The PDK used here is IHP SG13G2 with a modified .lib file: the timing, capacitance and power values were changed, while the .lef, .gds and wire RC files are unchanged. All results below are for the modified .lib, and differ from what the original PDK gives.

[config.mk]
export PLATFORM = ihp-sg13g2
export DESIGN_NAME = sc_clkdiv
export DESIGN_NICKNAME = d
export VERILOG_FILES = /design/src/rtl/sc_clkdiv.sv
export SDC_FILE = /design/constraint.sdc
export NUM_CORES = 1
export LEC_CHECK = 0
export BUFFER_PORTS_ARGS = -buffer_cell sg13g2_buf_2
export CORE_ASPECT_RATIO = 0.7
export CORE_UTILIZATION = 30
export CTS_CLUSTER_DIAMETER = 150
export DETAILED_ROUTE_END_ITERATION = 8
export LIB_FILES = /design/modified/sg13g2_stdcell_typ_1p20V_25C.lib
export SETUP_SLACK_MARGIN = 0.2
export SLEW_MARGIN = 20
export SYNTH_ARGS = -nofsm -noshare
export SYNTH_HDL_FRONTEND = slang
export SYNTH_SLANG_ARGS = --single-unit
[constraint.sdc]
create_clock -name clk -period 2.25 [get_ports clk]
set_clock_uncertainty 0.1 [all_clocks]
set_input_delay 0.1125 -clock clk [delete_from_list [all_inputs] [get_ports clk]]
set_output_delay 0.1125 -clock clk [all_outputs]
set_load 0.005 [all_outputs]
[src/rtl/sc_clkdiv.sv]
// Programmable clock divider with burst/continuous modes and a clean stop that
// always completes the current period, so clk_out never carries a runt pulse.
module sc_clkdiv #(
    parameter int DIV_W  = 8,
    parameter int MIN_HI = 1
) (
    input  logic             clk,
    input  logic             rstn,
    input  logic             en,
    input  logic             start,
    input  logic [DIV_W-1:0] div_ratio,
    input  logic [DIV_W-1:0] hi_cnt,
    input  logic [15:0]      burst_len,
    output logic             clk_out,
    output logic             busy,
    output logic             done,
    output logic [DIV_W-1:0] phase_cnt
);

    typedef enum logic [1:0] {IDLE, RUN, STOP} state_t;

    localparam logic [DIV_W-1:0] TWO    = DIV_W'(2);
    localparam logic [DIV_W-1:0] ONE    = DIV_W'(1);
    localparam logic [DIV_W-1:0] MIN_HV = DIV_W'(MIN_HI);

    state_t           state_q;
    logic [DIV_W-1:0] phase_q, n_q, hi_q;
    logic [15:0]      per_q;
    logic             clk_q, busy_q, done_q;

    logic [DIV_W-1:0] n_d, hmax, hi_d, phase_nxt;
    logic [15:0]      per_inc;
    logic             wrap, burst_end;

    // Effective ratio/high time as they would be latched at this edge.
    always_comb begin
        n_d       = (div_ratio < TWO) ? TWO : div_ratio;
        hmax      = (hi_cnt < MIN_HV) ? MIN_HV : hi_cnt;
        hi_d      = (hmax > n_d - ONE) ? n_d - ONE : hmax;
        phase_nxt = phase_q + ONE;
        wrap      = (phase_q == n_q - ONE);
        per_inc   = (per_q == 16'hFFFF) ? per_q : per_q + 16'd1;
        burst_end = (burst_len != 16'd0) && (per_inc >= burst_len);
    end

    always_ff @(posedge clk or negedge rstn) begin
        if (!rstn) begin
            state_q <= IDLE;
            phase_q <= '0;
            per_q   <= '0;
            n_q     <= TWO;
            hi_q    <= ONE;
            clk_q   <= 1'b0;
            busy_q  <= 1'b0;
            done_q  <= 1'b0;
        end else begin
            done_q <= 1'b0;
            case (state_q)
                IDLE: begin
                    if (start && en) begin
                        state_q <= RUN;
                        phase_q <= '0;
                        per_q   <= '0;
                        n_q     <= n_d;
                        hi_q    <= hi_d;
                        clk_q   <= (hi_d != '0);
                        busy_q  <= 1'b1;
                    end
                end
                RUN, STOP: begin
                    if (wrap) begin
                        per_q   <= per_inc;
                        phase_q <= '0;
                        // A stop or disable seen on the wrap edge ends cleanly
                        // here rather than opening a period it would cut short.
                        if (state_q == STOP || !en || burst_end) begin
                            state_q <= IDLE;
                            clk_q   <= 1'b0;
                            busy_q  <= 1'b0;
                            done_q  <= 1'b1;
                        end else begin
                            n_q   <= n_d;
                            hi_q  <= hi_d;
                            clk_q <= (hi_d != '0);
                        end
                    end else begin
                        phase_q <= phase_nxt;
                        clk_q   <= (phase_nxt < hi_q);
                        if (state_q == RUN && !en) state_q <= STOP;
                    end
                end
                default: state_q <= IDLE;
            endcase
        end
    end

    assign clk_out   = clk_q;
    assign busy      = busy_q;
    assign done      = done_q;
    assign phase_cnt = phase_q;

endmodule

[ihp-sg13g2_excerpts/config.mk]
# Some lines of ihp-sg13g2/config.mk
# The design's config.mk overrides what is set with ?=.
export DONT_USE_CELLS += \
sg13g2_lgcp_1 \
sg13g2_sighold \
sg13g2_slgcp_1 \
sg13g2_dfrbp_2
export IO_PLACER_V ?= Metal2
export IO_PLACER_H ?= Metal3
export CORE_MARGIN ?= 17.5
export PLACE_DENSITY ?= 0.65
export MIN_ROUTING_LAYER    ?= Metal2
export MAX_ROUTING_LAYER    ?= Metal5
[ihp-sg13g2_excerpts/tech.lef]
# Some lines of ihp-sg13g2/lef/sg13g2_tech.lef
LAYER Metal2
  TYPE ROUTING ;
  DIRECTION VERTICAL ;
  PITCH 0.48 ;
  WIDTH 0.20 ;
END Metal2
LAYER Metal3
  TYPE ROUTING ;
  DIRECTION HORIZONTAL ;
  PITCH 0.42 ;
  WIDTH 0.20 ;
END Metal3
LAYER Metal4
  TYPE ROUTING ;
  DIRECTION VERTICAL ;
  PITCH 0.48 ;
  WIDTH 0.20 ;
END Metal4
LAYER Metal5
  TYPE ROUTING ;
  DIRECTION HORIZONTAL ;
  PITCH 0.42 ;
  WIDTH 0.20 ;
END Metal5
# Some lines of ihp-sg13g2/lef/sg13g2_stdcell.lef
SITE CoreSite
  CLASS CORE ;
  SIZE 0.48 BY 3.78 ;
END CoreSite
[ihp-sg13g2_excerpts/setRC.tcl]
# Some lines of ihp-sg13g2/setRC.tcl
# kohm/um and pF/um, for estimates until the routed wires are extracted.
set_layer_rc -layer Metal2 -resistance 2.53519E-03 -capacitance 1.69121E-04
set_layer_rc -layer Metal3 -resistance 1.54329E-03 -capacitance 1.82832E-04
set_layer_rc -layer Metal4 -resistance 6.31424E-04 -capacitance 1.66454E-04
set_layer_rc -layer Metal5 -resistance 6.84051E-04 -capacitance 8.57431E-05
set_wire_rc -signal -resistance 2.07259E-03 -capacitance 1.73072E-04
set_wire_rc -clock -resistance 2.48603E-03 -capacitance 1.44812E-04
[ihp-sg13g2_excerpts/modified/cells.lib]
/* Modified .lib (not the original IHP SG13G2 values) */
/* An excerpt, not the whole library; the values are the modified ones that the flow read. It holds,
   for a selection of cell families, the type with the most instances after synthesis of run 1. Some
   cells of the worst setup path after synthesis of run 1 are included. Delay tables are given for
   some arcs of that path, cut to the rows and columns near its slews and loads. Where several
   tables fit an arc's edges, the slowest sets its delay; tables that set no delay on this path are
   left out. The other tables are samples, cut to their first index points. Everything else is left
   out. */
/* /design/modified/sg13g2_stdcell_typ_1p20V_25C.lib (modified) */
library (sg13g2_stdcell_typ_1p20V_25C) {
  delay_model : table_lookup;
  capacitive_load_unit (1,pf);
  leakage_power_unit : "1pW";
  time_unit : "1ns";
  voltage_unit : "1V";
  input_threshold_pct_fall : 50;
  input_threshold_pct_rise : 50;
  nom_voltage : 1.2;
  output_threshold_pct_fall : 50;
  output_threshold_pct_rise : 50;
  slew_lower_threshold_pct_fall : 20;
  slew_lower_threshold_pct_rise : 20;
  slew_upper_threshold_pct_fall : 80;
  slew_upper_threshold_pct_rise : 80;
  power_lut_template (POWER_7x7ds1) {
    variable_1 : input_transition_time;
    variable_2 : total_output_net_capacitance;
  }
  lu_table_template (TIMING_DELAY_7x7ds1) {
    variable_1 : input_net_transition;
    variable_2 : total_output_net_capacitance;
  }
  power_lut_template (passive_POWER_7x1ds1) {
    variable_1 : input_transition_time;
  }
  cell (sg13g2_a21oi_1) {
    area : 9.072;
    cell_leakage_power : 65.2519;
    pin (Y) {
      direction : "output";
      function : "!((A1*A2)+B1)";
      internal_power () {
        related_pin : "B1";
        rise_power (POWER_7x7ds1) {
          index_1 ("0.0186, 0.0966, 0.174");
          index_2 ("0.001, 0.0234, 0.039");
          values ( \
            "0.00277802, 0.0033323, 0.00328117", \
            "0.00270439, 0.00302401, 0.00308351", \
            "0.00289515, 0.00292918, 0.00300289" \
          );
        }
      }
    }
    pin (A1) {
      direction : "input";
      capacitance : 0.00256183;
      rise_capacitance : 0.00253803;
      fall_capacitance : 0.00258563;
    }
    pin (A2) {
      direction : "input";
      capacitance : 0.00259207;
      rise_capacitance : 0.00263145;
      fall_capacitance : 0.00255269;
    }
    pin (B1) {
      direction : "input";
      capacitance : 0.00244655;
      rise_capacitance : 0.00250648;
      fall_capacitance : 0.00238662;
    }
  }
  cell (sg13g2_a21oi_2) {
    area : 14.5152;
    pin (Y) {
      direction : "output";
      function : "!((A1*A2)+B1)";
      timing () {
        related_pin : "A1";
        timing_sense : negative_unate;
        timing_type : combinational;
        cell_rise (TIMING_DELAY_7x7ds1) {
          index_1 ("0.0966, 0.174");
          index_2 ("0.001, 0.0468");
          values ( \
            "0.0430707, 0.134972", \
            "0.0513533, 0.152333" \
          );
        }
      }
    }
    pin (A1) {
      direction : "input";
      capacitance : 0.00494108;
      rise_capacitance : 0.00489439;
      fall_capacitance : 0.00498777;
    }
    pin (A2) {
      direction : "input";
      capacitance : 0.00516824;
      rise_capacitance : 0.00524566;
      fall_capacitance : 0.00509082;
    }
    pin (B1) {
      direction : "input";
      capacitance : 0.00479409;
      rise_capacitance : 0.0049144;
      fall_capacitance : 0.00467378;
    }
  }
  cell (sg13g2_and2_1) {
    area : 9.072;
    cell_leakage_power : 119.721;
    pin (X) {
      direction : "output";
      function : "(A*B)";
      timing () {
        related_pin : "A";
        timing_sense : positive_unate;
        timing_type : combinational;
        cell_rise (TIMING_DELAY_7x7ds1) {
          index_1 ("0.0186, 0.0966");
          index_2 ("0.001, 0.0234");
          values ( \
            "0.053038, 0.108066", \
            "0.0787898, 0.134596" \
          );
        }
      }
    }
    pin (A) {
      direction : "input";
      capacitance : 0.00195777;
      rise_capacitance : 0.00195916;
      fall_capacitance : 0.00195637;
    }
    pin (B) {
      direction : "input";
      capacitance : 0.00195281;
      rise_capacitance : 0.00199391;
      fall_capacitance : 0.00191171;
    }
  }
  cell (sg13g2_buf_1) {
    area : 7.2576;
    cell_leakage_power : 77.2219;
    pin (X) {
      direction : "output";
      function : "A";
    }
    pin (A) {
      direction : "input";
      capacitance : 0.0024671;
      rise_capacitance : 0.00249908;
      fall_capacitance : 0.00243511;
    }
  }
  cell (sg13g2_buf_16) {
    area : 45.36;
    pin (X) {
      direction : "output";
      function : "A";
      timing () {
        related_pin : "A";
        timing_sense : positive_unate;
        timing_type : combinational;
        cell_rise (TIMING_DELAY_7x7ds1) {
          index_1 ("0.0186, 0.0966, 0.174");
          index_2 ("0.001, 0.3744, 0.624");
          values ( \
            "0.0537308, 0.124744, 0.167043", \
            "0.0898656, 0.162025, 0.204234", \
            "0.113305, 0.1874, 0.229422" \
          );
        }
      }
    }
    pin (A) {
      direction : "input";
      capacitance : 0.0185844;
      rise_capacitance : 0.018896;
      fall_capacitance : 0.0182728;
    }
  }
  cell (sg13g2_dfrbpq_1) {
    area : 48.9888;
    cell_leakage_power : 510.516;
    pin (Q) {
      direction : "output";
      function : "IQ";
      timing () {
        related_pin : "CLK";
        timing_sense : non_unate;
        timing_type : rising_edge;
        cell_rise (TIMING_DELAY_7x7ds1) {
          index_1 ("0.0186, 0.0966");
          index_2 ("0.001, 0.0234");
          values ( \
            "0.12505, 0.177245", \
            "0.155106, 0.207762" \
          );
        }
      }
    }
    pin (CLK) {
      direction : "input";
      capacitance : 0.00321283;
      rise_capacitance : 0.00344445;
      fall_capacitance : 0.00294261;
      internal_power () {
        rise_power (passive_POWER_7x1ds1) {
          index_1 ("0.0186, 0.0966");
          values ( \
            "0.0124829, 0.0120464" \
          );
        }
      }
    }
    pin (D) {
      direction : "input";
      capacitance : 0.00164676;
      rise_capacitance : 0.00163505;
      fall_capacitance : 0.00165848;
    }
    pin (RESET_B) {
      direction : "input";
      capacitance : 0.00590053;
      rise_capacitance : 0.00591204;
      fall_capacitance : 0.00589092;
    }
    ff (IQ,IQN) {
      clear : "RESET_B'";
      clocked_on : "CLK";
      next_state : "D";
    }
  }
  cell (sg13g2_inv_1) {
    area : 5.4432;
    cell_leakage_power : 73.7137;
    pin (Y) {
      direction : "output";
      function : "!(A)";
      timing () {
        related_pin : "A";
        timing_sense : negative_unate;
        timing_type : combinational;
        cell_rise (TIMING_DELAY_7x7ds1) {
          index_1 ("0.0186, 0.0966, 0.174");
          index_2 ("0.001, 0.0234, 0.039");
          values ( \
            "0.0152179, 0.0628237, 0.0948214", \
            "0.0294767, 0.0942605, 0.127533", \
            "0.0365999, 0.119162, 0.156315" \
          );
        }
      }
    }
    pin (A) {
      direction : "input";
      capacitance : 0.00266673;
      rise_capacitance : 0.00271486;
      fall_capacitance : 0.00261861;
    }
  }
  cell (sg13g2_mux2_1) {
    area : 18.144;
    cell_leakage_power : 135.486;
    pin (X) {
      direction : "output";
      function : "(!S*A0)+(S*A1)";
      timing () {
        related_pin : "S";
        timing_sense : negative_unate;
        timing_type : combinational;
        when : "(A0 * !A1)";
        cell_fall (TIMING_DELAY_7x7ds1) {
          index_1 ("0.0186, 0.0966");
          index_2 ("0.001, 0.0234");
          values ( \
            "0.158012, 0.23334", \
            "0.196071, 0.271317" \
          );
        }
      }
    }
    pin (A0) {
      direction : "input";
      capacitance : 0.00300299;
      rise_capacitance : 0.00304885;
      fall_capacitance : 0.00295713;
    }
    pin (A1) {
      direction : "input";
      capacitance : 0.00311538;
      rise_capacitance : 0.00316105;
      fall_capacitance : 0.00306971;
    }
    pin (S) {
      direction : "input";
      capacitance : 0.00545433;
      rise_capacitance : 0.00550432;
      fall_capacitance : 0.00540435;
    }
  }
  cell (sg13g2_nand2_1) {
    area : 7.2576;
    cell_leakage_power : 49.5598;
    pin (Y) {
      direction : "output";
      function : "!(A*B)";
    }
    pin (A) {
      direction : "input";
      capacitance : 0.00245304;
      rise_capacitance : 0.00248849;
      fall_capacitance : 0.00241759;
    }
    pin (B) {
      direction : "input";
      capacitance : 0.0025314;
      rise_capacitance : 0.00263163;
      fall_capacitance : 0.00243117;
    }
  }
  cell (sg13g2_nand4_1) {
    area : 10.8864;
    pin (Y) {
      direction : "output";
      function : "!(A*B*C*D)";
      timing () {
        related_pin : "C";
        timing_sense : negative_unate;
        timing_type : combinational;
        cell_fall (TIMING_DELAY_7x7ds1) {
          index_1 ("0.0186, 0.0966");
          index_2 ("0.001, 0.0234");
          values ( \
            "0.0593923, 0.192835", \
            "0.07863, 0.215327" \
          );
        }
      }
    }
    pin (A) {
      direction : "input";
      capacitance : 0.00244038;
      rise_capacitance : 0.0024671;
      fall_capacitance : 0.00241364;
    }
    pin (B) {
      direction : "input";
      capacitance : 0.00255879;
      rise_capacitance : 0.00264093;
      fall_capacitance : 0.00247664;
    }
    pin (C) {
      direction : "input";
      capacitance : 0.00257471;
      rise_capacitance : 0.00266766;
      fall_capacitance : 0.00248176;
    }
    pin (D) {
      direction : "input";
      capacitance : 0.00254944;
      rise_capacitance : 0.00265308;
      fall_capacitance : 0.00244581;
    }
  }
  cell (sg13g2_nor2_1) {
    area : 7.2576;
    cell_leakage_power : 51.4126;
    pin (Y) {
      direction : "output";
      function : "!(A+B)";
    }
    pin (A) {
      direction : "input";
      capacitance : 0.00270621;
      rise_capacitance : 0.00268084;
      fall_capacitance : 0.00273157;
    }
    pin (B) {
      direction : "input";
      capacitance : 0.00259796;
      rise_capacitance : 0.00266357;
      fall_capacitance : 0.00253235;
    }
  }
  cell (sg13g2_nor4_1) {
    area : 10.8864;
    pin (Y) {
      direction : "output";
      function : "!(A+B+C+D)";
      timing () {
        related_pin : "B";
        timing_sense : negative_unate;
        timing_type : combinational;
        cell_rise (TIMING_DELAY_7x7ds1) {
          index_1 ("0.0186, 0.0966");
          index_2 ("0.001, 0.0234");
          values ( \
            "0.114302, 0.38915", \
            "0.140116, 0.41623" \
          );
        }
      }
    }
    pin (A) {
      direction : "input";
      capacitance : 0.00265821;
      rise_capacitance : 0.00262764;
      fall_capacitance : 0.00268877;
    }
    pin (B) {
      direction : "input";
      capacitance : 0.00267267;
      rise_capacitance : 0.00266454;
      fall_capacitance : 0.00268079;
    }
    pin (C) {
      direction : "input";
      capacitance : 0.00264537;
      rise_capacitance : 0.00265769;
      fall_capacitance : 0.00263305;
    }
    pin (D) {
      direction : "input";
      capacitance : 0.00252101;
      rise_capacitance : 0.00260277;
      fall_capacitance : 0.00243925;
    }
  }
  cell (sg13g2_o21ai_1) {
    area : 9.072;
    cell_leakage_power : 136.771;
    pin (Y) {
      direction : "output";
      function : "!((A1+A2)*B1)";
      timing () {
        related_pin : "A1";
        timing_sense : negative_unate;
        timing_type : combinational;
        cell_rise (TIMING_DELAY_7x7ds1) {
          index_1 ("0.0186, 0.0966");
          index_2 ("0.001, 0.0234, 0.039");
          values ( \
            "0.0487943, 0.163248, 0.241618", \
            "0.0696043, 0.186903, 0.265481" \
          );
        }
      }
      internal_power () {
        related_pin : "B1";
        rise_power (POWER_7x7ds1) {
          index_1 ("0.0186, 0.0966, 0.174");
          index_2 ("0.001, 0.0234, 0.039");
          values ( \
            "0.00222672, 0.00290197, 0.00289195", \
            "0.00202507, 0.00259164, 0.00264287", \
            "0.00222003, 0.00240144, 0.00258072" \
          );
        }
      }
    }
    pin (A1) {
      direction : "input";
      capacitance : 0.00316926;
      rise_capacitance : 0.00325633;
      fall_capacitance : 0.00308218;
    }
    pin (A2) {
      direction : "input";
      capacitance : 0.00314016;
      rise_capacitance : 0.00331589;
      fall_capacitance : 0.00296444;
    }
    pin (B1) {
      direction : "input";
      capacitance : 0.00301705;
      rise_capacitance : 0.00310164;
      fall_capacitance : 0.00293246;
    }
  }
  cell (sg13g2_or3_1) {
    area : 12.7008;
    cell_leakage_power : 76.8115;
    pin (X) {
      direction : "output";
      function : "(A+B+C)";
      timing () {
        related_pin : "A";
        timing_sense : positive_unate;
        timing_type : combinational;
        cell_rise (TIMING_DELAY_7x7ds1) {
          index_1 ("0.0186, 0.0966");
          index_2 ("0.001, 0.0234, 0.039");
          values ( \
            "0.0387338, 0.0793182, 0.105544", \
            "0.0632652, 0.104086, 0.130288" \
          );
        }
      }
    }
    pin (A) {
      direction : "input";
      capacitance : 0.00267206;
      rise_capacitance : 0.00268295;
      fall_capacitance : 0.00266117;
    }
    pin (B) {
      direction : "input";
      capacitance : 0.00260346;
      rise_capacitance : 0.00264131;
      fall_capacitance : 0.00256561;
    }
    pin (C) {
      direction : "input";
      capacitance : 0.00247517;
      rise_capacitance : 0.00257437;
      fall_capacitance : 0.00237598;
    }
  }
  cell (sg13g2_xnor2_1) {
    area : 14.5152;
    cell_leakage_power : 237.616;
    pin (Y) {
      direction : "output";
      function : "!(A^B)";
      timing () {
        related_pin : "B";
        timing_sense : non_unate;
        timing_type : combinational;
        cell_rise (TIMING_DELAY_7x7ds1) {
          index_1 ("0.0186, 0.0966");
          index_2 ("0.001, 0.0234");
          values ( \
            "0.0480828, 0.183814", \
            "0.0769479, 0.220547" \
          );
        }
      }
    }
    pin (A) {
      direction : "input";
      capacitance : 0.00635262;
      rise_capacitance : 0.00639013;
      fall_capacitance : 0.00631512;
    }
    pin (B) {
      direction : "input";
      capacitance : 0.00574979;
      rise_capacitance : 0.00577386;
      fall_capacitance : 0.00572572;
    }
  }
}
The following results are with the modified .lib, not the original.
### Yosys cells after proc, flatten, opt, wreduce, memory -nomap -nowiden

Index checks and enable logic that the tools add are counted.

* register bits after elaboration: 45
* logic and storage cells: 77

* add/sub/neg operators: 4
* order comparisons: 5
* eq/ne operators: 10
* muxes and demuxes: 34
* reduce and logical (&&, ||, !) cells: 16

Operator list (number)
* two-way mux 8 bit: 11
* two-way mux 16 bit: 3
* one-hot mux 8 bit (2 select lines): 3
* one-hot mux 16 bit (2 select lines): 1
* adder 16 x 1 -> 16 bit (second input constant): 1
* equality test 16 bit (second input constant): 1
* greater-or-equal comparator 16 bit: 1
* nonzero test 16 bit: 1
* subtractor 8 x 1 -> 8 bit (second input constant): 2
* two-way mux 1 bit: 9
* adder 8 x 1 -> 8 bit (second input constant): 1
* equality test 8 bit: 1
* greater-than comparator 8 bit: 1
* < comparator 8 x 1 -> 1 bit (second input constant): 1
* < comparator 8 x 2 -> 1 bit (second input constant): 1
* < comparator 8 bit: 1
* two-way mux 2 bit: 4
* != test 2 bit (second input constant): 4
* AND reduction 4 bit: 2
* nonzero test 8 bit: 1
* != test 3 bit (second input constant): 2
* AND reduction 3 bit: 2
* one-hot mux 1 bit (2 select lines): 2
* one-hot mux 2 bit (2 select lines): 1
* 9 further kinds: 12

### Logic depth before layout (Yosys ltp)

Gate-level depths: netlist of run 1.

* word-level depth: 9
* depth in mapped cells: 14
* mapped depth without buffers: 9

### Worst setup path after synthesis of run 1

Ideal clock, no wire load.

* path type: reg-to-reg
* start point: reg per_q[2]
* end point: reg n_q[2]
* arrival: 1.485 ns
* data required time: 2.051 ns
* setup slack: 0.566 ns
* stages on the path, launching flop included: 14
* path buffers: 4
* clock period less this slack: 1.684 ns
* path through: dfrbpq_1 buf_8 nand4_1 buf_2 nor4_1 mux2_2 xnor2_1 a21oi_1 nand3_1 nand4_1 a21oi_2 buf_8 buf_16 mux2_1

* longest elaborated chain between the ends: 7
* elaborated cells on any way between the ends: 8
* those cells by class: 1 x add/sub; 1 x order compare; 2 x eq/ne; 1 x mux; 3 x reduce/logical

RTL lines
* start, declared: RTL line 28 `logic [15:0] per_q;`
* start signal, assigned: RTL line 72 `per_q <= per_inc;`
* adder 16 x 1 -> 16 bit / equality test 16 bit (equally long branches): RTL line 42 `per_inc = (per_q == 16'hFFFF) ? per_q : per_q + 16'd1;`
* two-way mux 16 bit *: RTL line 42
* greater-or-equal comparator 16 bit *: RTL line 43 `burst_end = (burst_len != 16'd0) && (per_inc >= burst_len);`
* logical AND 1 bit *: RTL line 43
* logical OR 1 bit *: RTL line 76 `if (state_q == STOP || !en || burst_end) begin`
* != test 2 bit (no line) *
* AND reduction 4 bit (no line) *
* end signal, assigned: RTL line 64 `n_q <= n_d;`
* end signal, assigned: RTL line 82 `n_q <= n_d;`
* end, declared: RTL line 27 `logic [DIV_W-1:0] phase_q, n_q, hi_q;`

Every way passes the cells marked *; elsewhere a longest branch is shown, timed or not.
A chain may end at the register's enable or synchronous reset.

### Final worst setup path of run 1

* start point: reg per_q[5]
* end point: reg n_q[7]

Same word-level chain as after synthesis.

### Use of the excerpt's cells after synthesis of run 1

Instances and area
* o21ai_1: number 52, area of all instances 471.7 um^2
* a21oi_1: number 47, area of all instances 426.4 um^2
* dfrbpq_1: number 45, area of all instances 2204.5 um^2
* nand2_1: number 40, area of all instances 290.3 um^2
* inv_1: number 31, area of all instances 168.7 um^2
* nor2_1: number 30, area of all instances 217.7 um^2
* and2_1: number 22, area of all instances 199.6 um^2
* mux2_1: number 21, area of all instances 381.0 um^2
* buf_1: number 20, area of all instances 145.2 um^2
* nor4_1: number 16, area of all instances 174.2 um^2
* nand4_1: number 10, area of all instances 108.9 um^2
* or3_1: number 7, area of all instances 88.9 um^2
* xnor2_1: number 6, area of all instances 87.1 um^2
* buf_16: number 1, area of all instances 45.4 um^2
* a21oi_2: number 1, area of all instances 14.5 um^2
* other types (22): number 184, area of all instances 2336.8 um^2
* all cells: number 533, area of all instances 7360.8 um^2

### Slew, load and delay along the worst setup path after synthesis of run 1

Ideal clock, no wire load.

* path type: reg-to-reg
* clock arrival at the launching flip-flop: 0.0000 ns

Arc by arc
* dfrbpq_1: timing arc CLK -> Q, edges rise -> rise, input transition 0.0000 ns, load 0.0095 pF, cell delay 0.1376 ns, arrival at the output 0.1376 ns
* buf_8: timing arc A -> X, edges rise -> rise, input transition 0.0398 ns, load 0.0188 pF, cell delay 0.0702 ns, arrival at the output 0.2078 ns
* nand4_1: timing arc C -> Y, edges rise -> fall, input transition 0.0229 ns, load 0.0028 pF, cell delay 0.0712 ns, arrival at the output 0.2791 ns
* buf_2: timing arc A -> X, edges fall -> fall, input transition 0.0533 ns, load 0.0194 pF, cell delay 0.0980 ns, arrival at the output 0.3771 ns
* nor4_1: timing arc B -> Y, edges fall -> rise, input transition 0.0415 ns, load 0.0081 pF, cell delay 0.2093 ns, arrival at the output 0.5864 ns
* mux2_2: timing arc S -> X, edges rise -> fall, input transition 0.2049 ns, load 0.0145 pF, cell delay 0.2780 ns, arrival at the output 0.8644 ns
* xnor2_1: timing arc B -> Y, edges fall -> rise, input transition 0.0612 ns, load 0.0025 pF, cell delay 0.0733 ns, arrival at the output 0.9376 ns
* a21oi_1: timing arc B1 -> Y, edges rise -> fall, input transition 0.0593 ns, load 0.0025 pF, cell delay 0.0242 ns, arrival at the output 0.9619 ns
* nand3_1: timing arc B -> Y, edges fall -> rise, input transition 0.0302 ns, load 0.0027 pF, cell delay 0.0289 ns, arrival at the output 0.9908 ns
* nand4_1: timing arc C -> Y, edges rise -> fall, input transition 0.0272 ns, load 0.0093 pF, cell delay 0.1111 ns, arrival at the output 1.1019 ns
* a21oi_2: timing arc A1 -> Y, edges fall -> rise, input transition 0.1050 ns, load 0.0095 pF, cell delay 0.0612 ns, arrival at the output 1.1631 ns
* buf_8: timing arc A -> X, edges rise -> rise, input transition 0.0424 ns, load 0.0519 pF, cell delay 0.0839 ns, arrival at the output 1.2470 ns
* buf_16: timing arc A -> X, edges rise -> rise, input transition 0.0383 ns, load 0.0550 pF, cell delay 0.0732 ns, arrival at the output 1.3201 ns
* mux2_1: timing arc S -> X, edges rise -> fall, input transition 0.0273 ns, load 0.0017 pF, cell delay 0.1645 ns, arrival at the output 1.4846 ns

* arrival: 1.4846 ns
* data required time: 2.0510 ns
* setup slack: 0.5664 ns

The following results are with the modified .lib, not the original.
==> flow_summary_export.csv, run 1 <==
group,metric,value,unit
run_status,outcome,"finished, final reports clean",
timing,setup_ws,0.313,ns
timing,rsz0062_at_grt,"no",
synthesis,synth_ff_type,"dfrbpq_1",
synthesis,synth_compound_area_share,19.5,%
cells_and_area,fin_nets,618,
grt,grt_pass1_vias,3974,
detailed_routing,drc,0,
worst_setup_path,path_class,"reg2reg",
clocking,cts_buffer_depth,2,
synthesis,yosysUniqueCellTypes,37,
clocking,numCtsBuffers,9,
clocking,cts_root_buffer,"buf_8",
synthesis,yosysMostFrequentCell,"o21ai_1",
synthesis,ys_ff_latch,45,
cells_and_area,fillerInstances,1604,
place,pre_cts_ws,0.131,ns
floorplan,coreArea,0.0240,mm^2
worst_setup_path,crit_arrival,1.91,ns
place,gp_congestion,0.516,
synthesis,yosysSeqAreaShare,29.9,%
power,vdd_drop_max,5.40,mV
timing,period_needed,1.94,ns
clocking,clk_latency,0.17,ns
worst_setup_path,crit_chain,"nand2_1, nor3_1, buf_1, mux2_1, a21oi_1, nor4_2, nand3_1, nand4_1, a21oi_2, buf_2, mux2_2",
cells_and_area,layout.cells.non_filler,583,
detailed_routing,ant_nets,0,
cells_and_area,utilization,32.3,%
clocking,clock_sinks,45,
grt,grt-ovfl-total,0,
clocking,cts_tree,"done",
floorplan,nWellTaps,0,
detailed_routing,via_per_inst,7.01,
synthesis,synth_comb_area_leader,"simple AND/OR/NAND/NOR gates",
job,cap_viol_max_count,0,
clocking,h-tree-depth,3,
worst_setup_path,critPathMaxStageDelay,0.23,ns
detailed_routing,wl_per_cell,27.8,um
synthesis,yosysWarningCount,1,
synthesis,synth.avg_cell_area,13.8,um^2
detailed_routing,dr.pass1.iters,4,
floorplan,ios,47,
worst_setup_path,cp-end-kind,"flop",
detailed_routing,drt-initial-drc-count,213,
synthesis,synth-xor-area-share,2.17,%
timing,fin_hold_ws,0.0223,ns
grt,grt_pass1_wl,25300,um
floorplan,start_util,30.7,%
synthesis,ys_top_cells_by_count,"52 x o21ai_1, 47 x a21oi_1, 45 x dfrbpq_1",
grt,grt_max_degree,9,
hold_path,min_path_type,"in2reg",
worst_setup_path,crit_path_max_fanout,8,
grt,grt-busiest-layer,"Metal2",
timing,finalMaxSlewViolations,0,
synthesis,synth_top_cell_by_area,"dfrbpq_1",
synthesis,synth_top_cell_area_share,29.9,%
synthesis,synth_mux_area_share,7.35,%
place,place_hpwl,12900,um
timing,fmax,516,MHz
floorplan,dieArea,0.0369,mm^2
synthesis,netlist_instances,533,
timing,relSlewSlack,83.5,%
power,power.density,434,mW/mm^2
cells_and_area,diodes,0,
worst_setup_path,worstSetupStartpointType,"flop",
cells_and_area,drive_gt1_share,16.0,%
place,dp_cells,565,
detailed_routing,vias,4084,
place,port_buffers,46,
synthesis,synthSimpleGateAreaFrac,30.7,%
floorplan,fp-row-count,34,
synthesis,synth.area.top_cells,"dfrbpq_1 30%, o21ai_1 6.4%, a21oi_1 5.8%",
floorplan,die_x,222,um
grt,grt.metal4_usage,0.116,%
cells_and_area,synthToLayoutAreaGrowth,5.30,%
timing,setup-violations-final,0,
timing,final.setup.tns,0,ns
detailed_routing,routed_wirelength,16200,um
power,power,3.36,mW
timing,hold_viol,0,
clocking,clkTransAtPathRegs,0.03,ns
place,dpl_cell_area,0.00741,mm^2
worst_setup_path,crit_slowest_cell,"mux2_2",
power,cellLeakagePower,918,nW
synthesis,synth_area,0.00736,mm^2
timing,drv_fanout,0,
grt,grt_antenna_before_repair,0,
grt,track_usage,5.68,%
cells_and_area,final_area,0.00775,mm^2
timing,fin_crit_sh,86.1,%
timing,worstMarginPinSlew,0.413,ns
grt,grt_util_metal3,9.41,%
floorplan,dieHeight,166,um
synthesis,synth_nets,569,
grt,grtUsagemetal2,13.6,%
worst_setup_path,crit_required,2.22,ns
==> cell families (layout without fill, tap and decap cells) <==
kind of cell / count (synthesis) / after routing
mux: 29 / 29
simple gates: 233 / 233
buf+inv: 76 / 126
compound gates: 139 / 139
flops: 45 / 45
xor+xnor: 11 / 11
==> layout make-up <==
class	count	area (um^2)	share of cell area (%)
multi-input cells	412	4420	57.1
inverters	31	169	2.18
repair buffers	83	715	9.22
flip-flops and latches	45	2200	28.4
clock buffers	12	240	3.09
==> critical path: cells and delay by family, from the launching register on <==
family / cells / cell delay (ns)
AND/OR/NAND/NOR: 5 / 0.62
multiplexers: 2 / 0.45
flip-flops: 1 / 0.20
AO/OA/AOI/OAI: 2 / 0.17
buffers and inverters: 2 / 0.31
==> flip-flops by register name, indices dropped and copies added (netlist names) <==
register	cells
hi_q	8
n_q	8
state_q	2
clk_out	1
per_q	16
busy	1
done	1
phase_cnt	8
==> worst paths after layout <==
| kind | from | endpoint | slack [ns] | cells past startpoint |
|---|---|---|---|---|
| max | per_q[5] | n_q[7] | 0.31 | 11 |
| min | en | state_q[1] | 0.02 | 3 |
| max reg2reg | per_q[5] | n_q[7] | 0.31 | 11 |
| min reg2reg | busy | busy | 0.13 | 1 |
| max in group asynchronous | rstn | n_q[6] | 1.39 | 3 |
| min in group asynchronous | rstn | per_q[3] | 0.08 | 1 |
==> timing repair <==
item | 4_1_cts | 5_1_grt
gates resized for setup | 0 | 8
hold buffers | 0 | 0
setup buffers | 3 | 3
setup endpoints to repair | 15 | 15
pin swaps | 1 | 3
==> cells in the final DEF (no fill, tap or decap), types with 15 or more instances in the layout <==
| cell | synthesis | final |
|---|---|---|
| nor2_1 | 30 | 30 |
| a221oi_1 | 19 | 19 |
| nor2b_1 | 16 | 16 |
| inv_1 | 31 | 31 |
| nor3_1 | 24 | 23 |
| nand2_1 | 40 | 40 |
| nand2b_1 | 21 | 21 |
| buf_1 | 20 | 30 |
| dfrbpq_1 | 45 | 45 |
| buf_2 | 5 | 53 |
| o21ai_1 | 52 | 52 |
| a21o_1 | 15 | 15 |
| and2_1 | 22 | 22 |
| mux2_1 | 21 | 21 |
| a21oi_1 | 47 | 47 |
==> per-layer routing <==
metal | vias to the layer above | wire, um
Metal1 | 2027 | -
Metal2 | 1896 | 8110
Metal3 | 159 | 7280
Metal4 | 2 | 824
Metal5 | - | 7
==> report_power, final <==
| group | total [mW] | switching (mW) | internal (mW) |
|---|---|---|---|
| Sequential | 1.68 | 0.145 | 1.54 |
| Combinational | 0.980 | 0.407 | 0.572 |
| Clock | 0.699 | 0.222 | 0.476 |
Note: power is estimated with default switching activity, not from simulation.
==> run 2: changes to the inputs <==
--- a/config.mk
+++ b/config.mk
@@ -5,6 +5,7 @@
 export SDC_FILE = /design/constraint.sdc
 export NUM_CORES = 1
 export LEC_CHECK = 0
+export ABC_AREA = 1
 export BUFFER_PORTS_ARGS = -buffer_cell sg13g2_buf_2
 export CORE_ASPECT_RATIO = 0.7
 export CORE_UTILIZATION = 30
The following results are with the modified .lib, not the original.
==> run 2 against run 1 <==
Compared with the run above: hold slack gained 0.0089 ns; global-route usage fell by 0.52 points; non-clock buffer count rose by 1; highest routed layer unchanged; cell count shrank 3.4%; wire length down 28%.
==> flow_summary_export.csv, run 2 <==
group,metric,value,unit
clocking,cts_tree,"done",
floorplan,coreArea,0.0189,mm^2
cells_and_area,top_register,"per_q",
synthesis,synth_top_cell_by_area,"dfrbpq_1",
power,cellLeakagePower,689,nW
worst_setup_path,path_class,"reg2reg",
grt,grt_pass1_wl,18800,um
worst_setup_path,crit_arrival,2.00,ns
cells_and_area,diodes,0,
clocking,cts_buffer_depth,2,
grt,grt_pass1_vias,3214,
floorplan,nWellTaps,0,
cells_and_area,fin_nets,598,
timing,final.setup.tns,0,ns
cells_and_area,synthToLayoutAreaGrowth,15.6,%
power,power.density,494,mW/mm^2
worst_setup_path,crit_required,2.23,ns
clocking,h-tree-depth,3,
synthesis,synth.avg_cell_area,12.3,um^2
floorplan,dieHeight,152,um
timing,fmax,494,MHz
detailed_routing,drc,0,
timing,setup-violations-final,0,
timing,period_needed,2.02,ns
clocking,clk_latency,0.17,ns
cells_and_area,layout_commonest_cell,"nand2_1",
synthesis,yosysMostFrequentCell,"nand2_1",
place,place_hpwl,9460,um
timing,relSlewSlack,88.0,%
floorplan,ios,47,
place,gp_congestion,0.486,
timing,rsz0062_at_grt,"yes",
detailed_routing,routed_wirelength,11700,um
power,vdd_drop_max,9.65,mV
hold_path,min_path_type,"in2async",
place,port_buffers,46,
floorplan,start_util,31.1,%
synthesis,yosysSeqAreaShare,37.6,%
job,cap_viol_max_count,0,
detailed_routing,dr.pass1.iters,5,
clocking,numCtsBuffers,9,
synthesis,synth_nets,513,
synthesis,synth_area,0.00587,mm^2
floorplan,fp-row-count,30,
cells_and_area,layout_common_cells,"136 x nand2_1, 72 x inv_1, 53 x buf_2",
timing,hold_viol,0,
clocking,cts_root_buffer,"buf_8",
grt,grt_max_degree,9,
clocking,clkTransAtPathRegs,0.03,ns
synthesis,ys_ff_latch,45,
timing,fin_crit_sh,89.9,%
detailed_routing,vias,3180,
detailed_routing,drt-initial-drc-count,165,
cells_and_area,utilization,35.9,%
grt,track_usage,5.16,%
detailed_routing,via_per_inst,5.65,
cells_and_area,largest_reg_flops,16,
synthesis,synth_top_cell_area_share,37.6,%
worst_setup_path,worstSetupStartpointType,"flop",
timing,drv_fanout,0,
grt,grt-ovfl-total,0,
floorplan,die_x,202,um
floorplan,dieArea,0.0307,mm^2
detailed_routing,wl_per_cell,20.7,um
synthesis,yosysWarningCount,1,
clocking,clock_sinks,45,
synthesis,synth_ff_type,"dfrbpq_1",
timing,worstMarginPinSlew,0.301,ns
worst_setup_path,crit_path_max_fanout,8,
synthesis,synth.area.top_cells,"dfrbpq_1 38%, nand2_1 17%, nand2_2 6.9%",
cells_and_area,drive_gt1_share,20.2,%
detailed_routing,ant_nets,0,
timing,finalMaxSlewViolations,0,
timing,fin_hold_ws,0.0313,ns
grt,grt_antenna_before_repair,0,
synthesis,ys_top_cells_by_count,"138 x nand2_1, 72 x inv_1, 45 x dfrbpq_1",
worst_setup_path,cp-end-kind,"flop",
synthesis,yosysUniqueCellTypes,29,
synthesis,netlist_instances,477,
run_status,outcome,"finished, final reports clean",
## run 2: cell types whose count changed after synthesis, moves of 11 or more
cell,before,now
nor2_1,30,19
inv_1,31,72
mux2_1,21,1
a21oi_1,47,23
buf_1,20,5
nand2_2,0,37
nand2_1,40,138
nor3_1,24,1
nor2b_1,16,2
a221oi_1,19,1
and2_1,22,3
## run 2: timing repair
action / 4_1_cts / 5_1_grt
setup buffers: 5 / 8
gates resized for setup: 2 / 9
pin swaps: 2 / 3
endpoints found under the hold margin: 6 / 0
hold buffers: 6 / 0
setup endpoints to repair: 21 / 21
## run 2: layout make-up
class / count / area [um^2]
flip-flops and latches: 45 / 2210
multi-input cells: 346 / 3120
inverters: 76 / 421
repair buffers: 84 / 795
fillers: 1267 / 12100
clock buffers: 12 / 240
## run 2: final timing paths
check	start	cells past startpoint	end	slack, ns
worst min-delay path	rstn	1	per_q[4]	0.03
worst max-delay path	per_q[0]	27	n_q[4]	0.23
min in group clk	div_ratio[1]	4	n_q[1]	0.03
worst min register to register	per_q[12]	2	per_q[12]	0.12
worst max register to register	per_q[0]	27	n_q[4]	0.23
max in group asynchronous	rstn	4	state_q[0]	1.33
## run 2: worst max-delay path, stage by stage (launching register included)
cell and delay, ns:
dfrbpq_2 0.17, nand3_1 0.10, inv_2 0.03, nand4_1 0.10, inv_2 0.04, nand4_1 0.10, inv_1 0.04, nand4_1 0.10
nor2b_2 0.08, nand4_1 0.14, buf_2 0.13, nand2_2 0.03, xnor2_1 0.08, nand3_1 0.10, nor3_2 0.08, nand2_1 0.06
nand2_2 0.02, nand2_2 0.03, nand2_2 0.02, nand2_2 0.03, nand2_2 0.03, nand2_2 0.04, nand2_2 0.03, nand2_2 0.04
nand2_2 0.07, buf_8 0.10, nand2_2 0.03, nand2_2 0.02
## run 2: through the flow
step	setup WS [ns]	std cells	instance area, um^2	power [mW]
after global routing	0.0633	563	6780	3.54
after floorplan	0.352	477	5870	2.34
final	0.228	563	6780	3.35
after global placement	0.143	532	6310	2.60
after CTS	0.202	555	6680	3.33
after detailed placement	0.0244	532	6310	2.62
## run 2: where the power goes
group | switching, mW | internal, mW | total, mW
logic | 0.454 | 0.513 | 0.967
registers | 0.126 | 1.57 | 1.69
clock network | 0.219 | 0.476 | 0.696
total | 0.799 | 2.55 | 3.35
## run 2: cell families after synthesis
kind of cell | synth area share (%)
buf+inv | 9.49
mux | 0.309
simple gates | 35.0
compound gates | 13.7
xor+xnor | 3.96
flops | 37.6
## run 2: metal layers
metal   routed length [um]  global-route usage (%)
Metal4                 200                       0
Metal5                  24                       0
Metal2                6070                    12.4
Metal3                5360                    8.60
==> run 3: changes to the inputs <==
--- a/config.mk
+++ b/config.mk
@@ -12,6 +12,7 @@
 export CTS_CLUSTER_DIAMETER = 150
 export DETAILED_ROUTE_END_ITERATION = 8
 export LIB_FILES = /design/modified/sg13g2_stdcell_typ_1p20V_25C.lib
+export PLACE_DENSITY = 0.45
 export SETUP_SLACK_MARGIN = 0.2
 export SLEW_MARGIN = 20
 export SYNTH_ARGS = -nofsm -noshare
The following results are with the modified .lib, not the original.
==> run 3 against run 2 <==
Compared with the run above: hold slack lost 0.0040 ns; combinational power decreased by 1%; clock power grew 2%; power increased by 0.27%; first-iteration DRC count decreased by 24%; wire length rose by 7.8%; clock-buffer cell count did not move; largest cell class unchanged; largest power group unchanged.
==> flow_summary_export.csv, run 3 (synthesis gave the netlist of run 2 again) <==
group,metric,value,unit
run_status,outcome,"finished, final reports clean",
worst_setup_path,path_buf_inv,14,
worst_setup_path,path_class,"reg2reg",
power,vdd_drop_max,23.4,mV
cells_and_area,layout_common_cells,"134 x nand2_1, 72 x inv_1, 52 x buf_2",
clocking,clock_sinks,45,
timing,fmax,492,MHz
worst_setup_path,path_common_cell,"buf_1",
detailed_routing,drt-initial-drc-count,125,
worst_setup_path,crit_required,2.23,ns
cells_and_area,largest_reg_flops,16,
timing,final.setup.tns,0,ns
cells_and_area,fillerInstances,1280,
detailed_routing,dr.pass1.iters,4,
detailed_routing,wl_per_cell,21.7,um
floorplan,coreArea,0.0189,mm^2
worst_setup_path,critPathMaxStageDelay,0.16,ns
grt,grt_pass1_wl,19500,um
clocking,cts_tree,"done",
detailed_routing,ant_nets,0,
grt,track_usage,5.50,%
place,port_buffers,46,
cells_and_area,top_register,"per_q",
detailed_routing,drc,0,
grt,grt_max_degree,9,
worst_setup_path,path_delay_family,"buffers and inverters",
clocking,cts_root_buffer,"buf_8",
timing,relSlewSlack,86.6,%
grt,grt_antenna_before_repair,0,
worst_setup_path,crit_arrival,2.02,ns
worst_setup_path,crit_path_max_fanout,8,
clocking,clk_latency,0.17,ns
floorplan,start_util,31.1,%
clocking,cts_buffer_depth,2,
grt,grt-ovfl-total,0,
detailed_routing,routed_wirelength,12600,um
clocking,clkTransAtPathRegs,0.03,ns
timing,worstMarginPinSlew,0.336,ns
timing,hold_viol,0,
cells_and_area,diodes,0,
timing,fin_crit_sh,90.3,%
hold_path,min_path_type,"in2reg",
timing,fin_hold_ws,0.0272,ns
floorplan,die_x,202,um
timing,finalMaxSlewViolations,0,
place,dpl_cell_area,0.00633,mm^2
detailed_routing,vias,3168,
worst_setup_path,crit_slowest_cell,"dfrbpq_2",
timing,rsz0062_at_grt,"yes",
cells_and_area,final_area,0.00690,mm^2
floorplan,dieArea,0.0307,mm^2
floorplan,nWellTaps,0,
cells_and_area,synthToLayoutAreaGrowth,17.6,%
place,gp_congestion,0.503,
floorplan,ios,47,
timing,period_needed,2.03,ns
power,power.density,487,mW/mm^2
power,cellLeakagePower,681,nW
detailed_routing,via_per_inst,5.48,
cells_and_area,fin_nets,613,
grt,grt_pass1_vias,3330,
floorplan,fp-row-count,30,
clocking,h-tree-depth,3,
worst_setup_path,cp-end-kind,"flop",
job,cap_viol_max_count,0,
place,place_hpwl,10100,um
timing,drv_fanout,0,
clocking,numCtsBuffers,9,
floorplan,dieHeight,152,um
cells_and_area,layout_commonest_cell,"nand2_1",
worst_setup_path,worstSetupStartpointType,"flop",
cells_and_area,drive_gt1_share,19.9,%
timing,setup-violations-final,0,
## run 3: layer usage
metal   GRT usage (%)  wire length [um]  up-vias
Metal1              -                 -     1741
Metal2           10.7              5460     1408
Metal3           11.1              7020       19
Metal4         0.0290                81        0
Metal5              0                 0        -
## run 3: worst reg2reg max path: cells and delay by family (launching register included)
kind / cells / stage delay, ns
buffers and inverters: 14 / 0.86
and+or+nand+nor: 17 / 0.70
DFF: 1 / 0.16
AOI/OAI and AO/OA: 2 / 0.12
## run 3: final timing paths
kind | start | end | slack, ns | depth (start not counted)
min in group asynchronous | rstn | n_q[3] | 0.06 | 1
max reg2reg | per_q[0] | hi_q[0] | 0.22 | 33
max in group asynchronous | rstn | per_q[4] | 1.42 | 3
max | per_q[0] | hi_q[0] | 0.22 | 33
min | div_ratio[1] | n_q[1] | 0.03 | 4
min reg2reg | busy | busy | 0.12 | 2
## run 3: area by class of cell
class,count,area [um^2],share of cell area (%)
Inverter,76,421,6.10
Multi-Input combinational cell,346,3120,45.2
Timing Repair Buffer,99,909,13.2
Sequential cell,45,2210,32.0
Clock buffer,12,240,3.47
## run 3: timing repair
item / 4_1_cts / 5_1_grt
endpoints found under the setup margin: 15 / 21
endpoints found under the hold margin: 6 / 0
pin swaps: 1 / 6
gates resized for setup: 1 / 12
setup buffers: 5 / 18
hold buffers: 6 / 0
## run 3: per-stage QoR
stage	utilization (%)	total power [mW]	instances	setup WS (ns)
global route	36.5	3.57	578	0.0227
CTS	35.6	3.35	560	0.196
global placement	33.5	2.62	537	0.270
floorplan	-	2.34	477	0.352
detailed placement	33.5	2.62	537	0.120
finish	36.5	3.36	578	0.219
## run 3: where the power goes
part | total, mW | switching, mW | internal, mW
Combinational | 0.956 | 0.444 | 0.512
Sequential | 1.70 | 0.131 | 1.57
Clock | 0.710 | 0.233 | 0.476
Total | 3.36 | 0.809 | 2.55
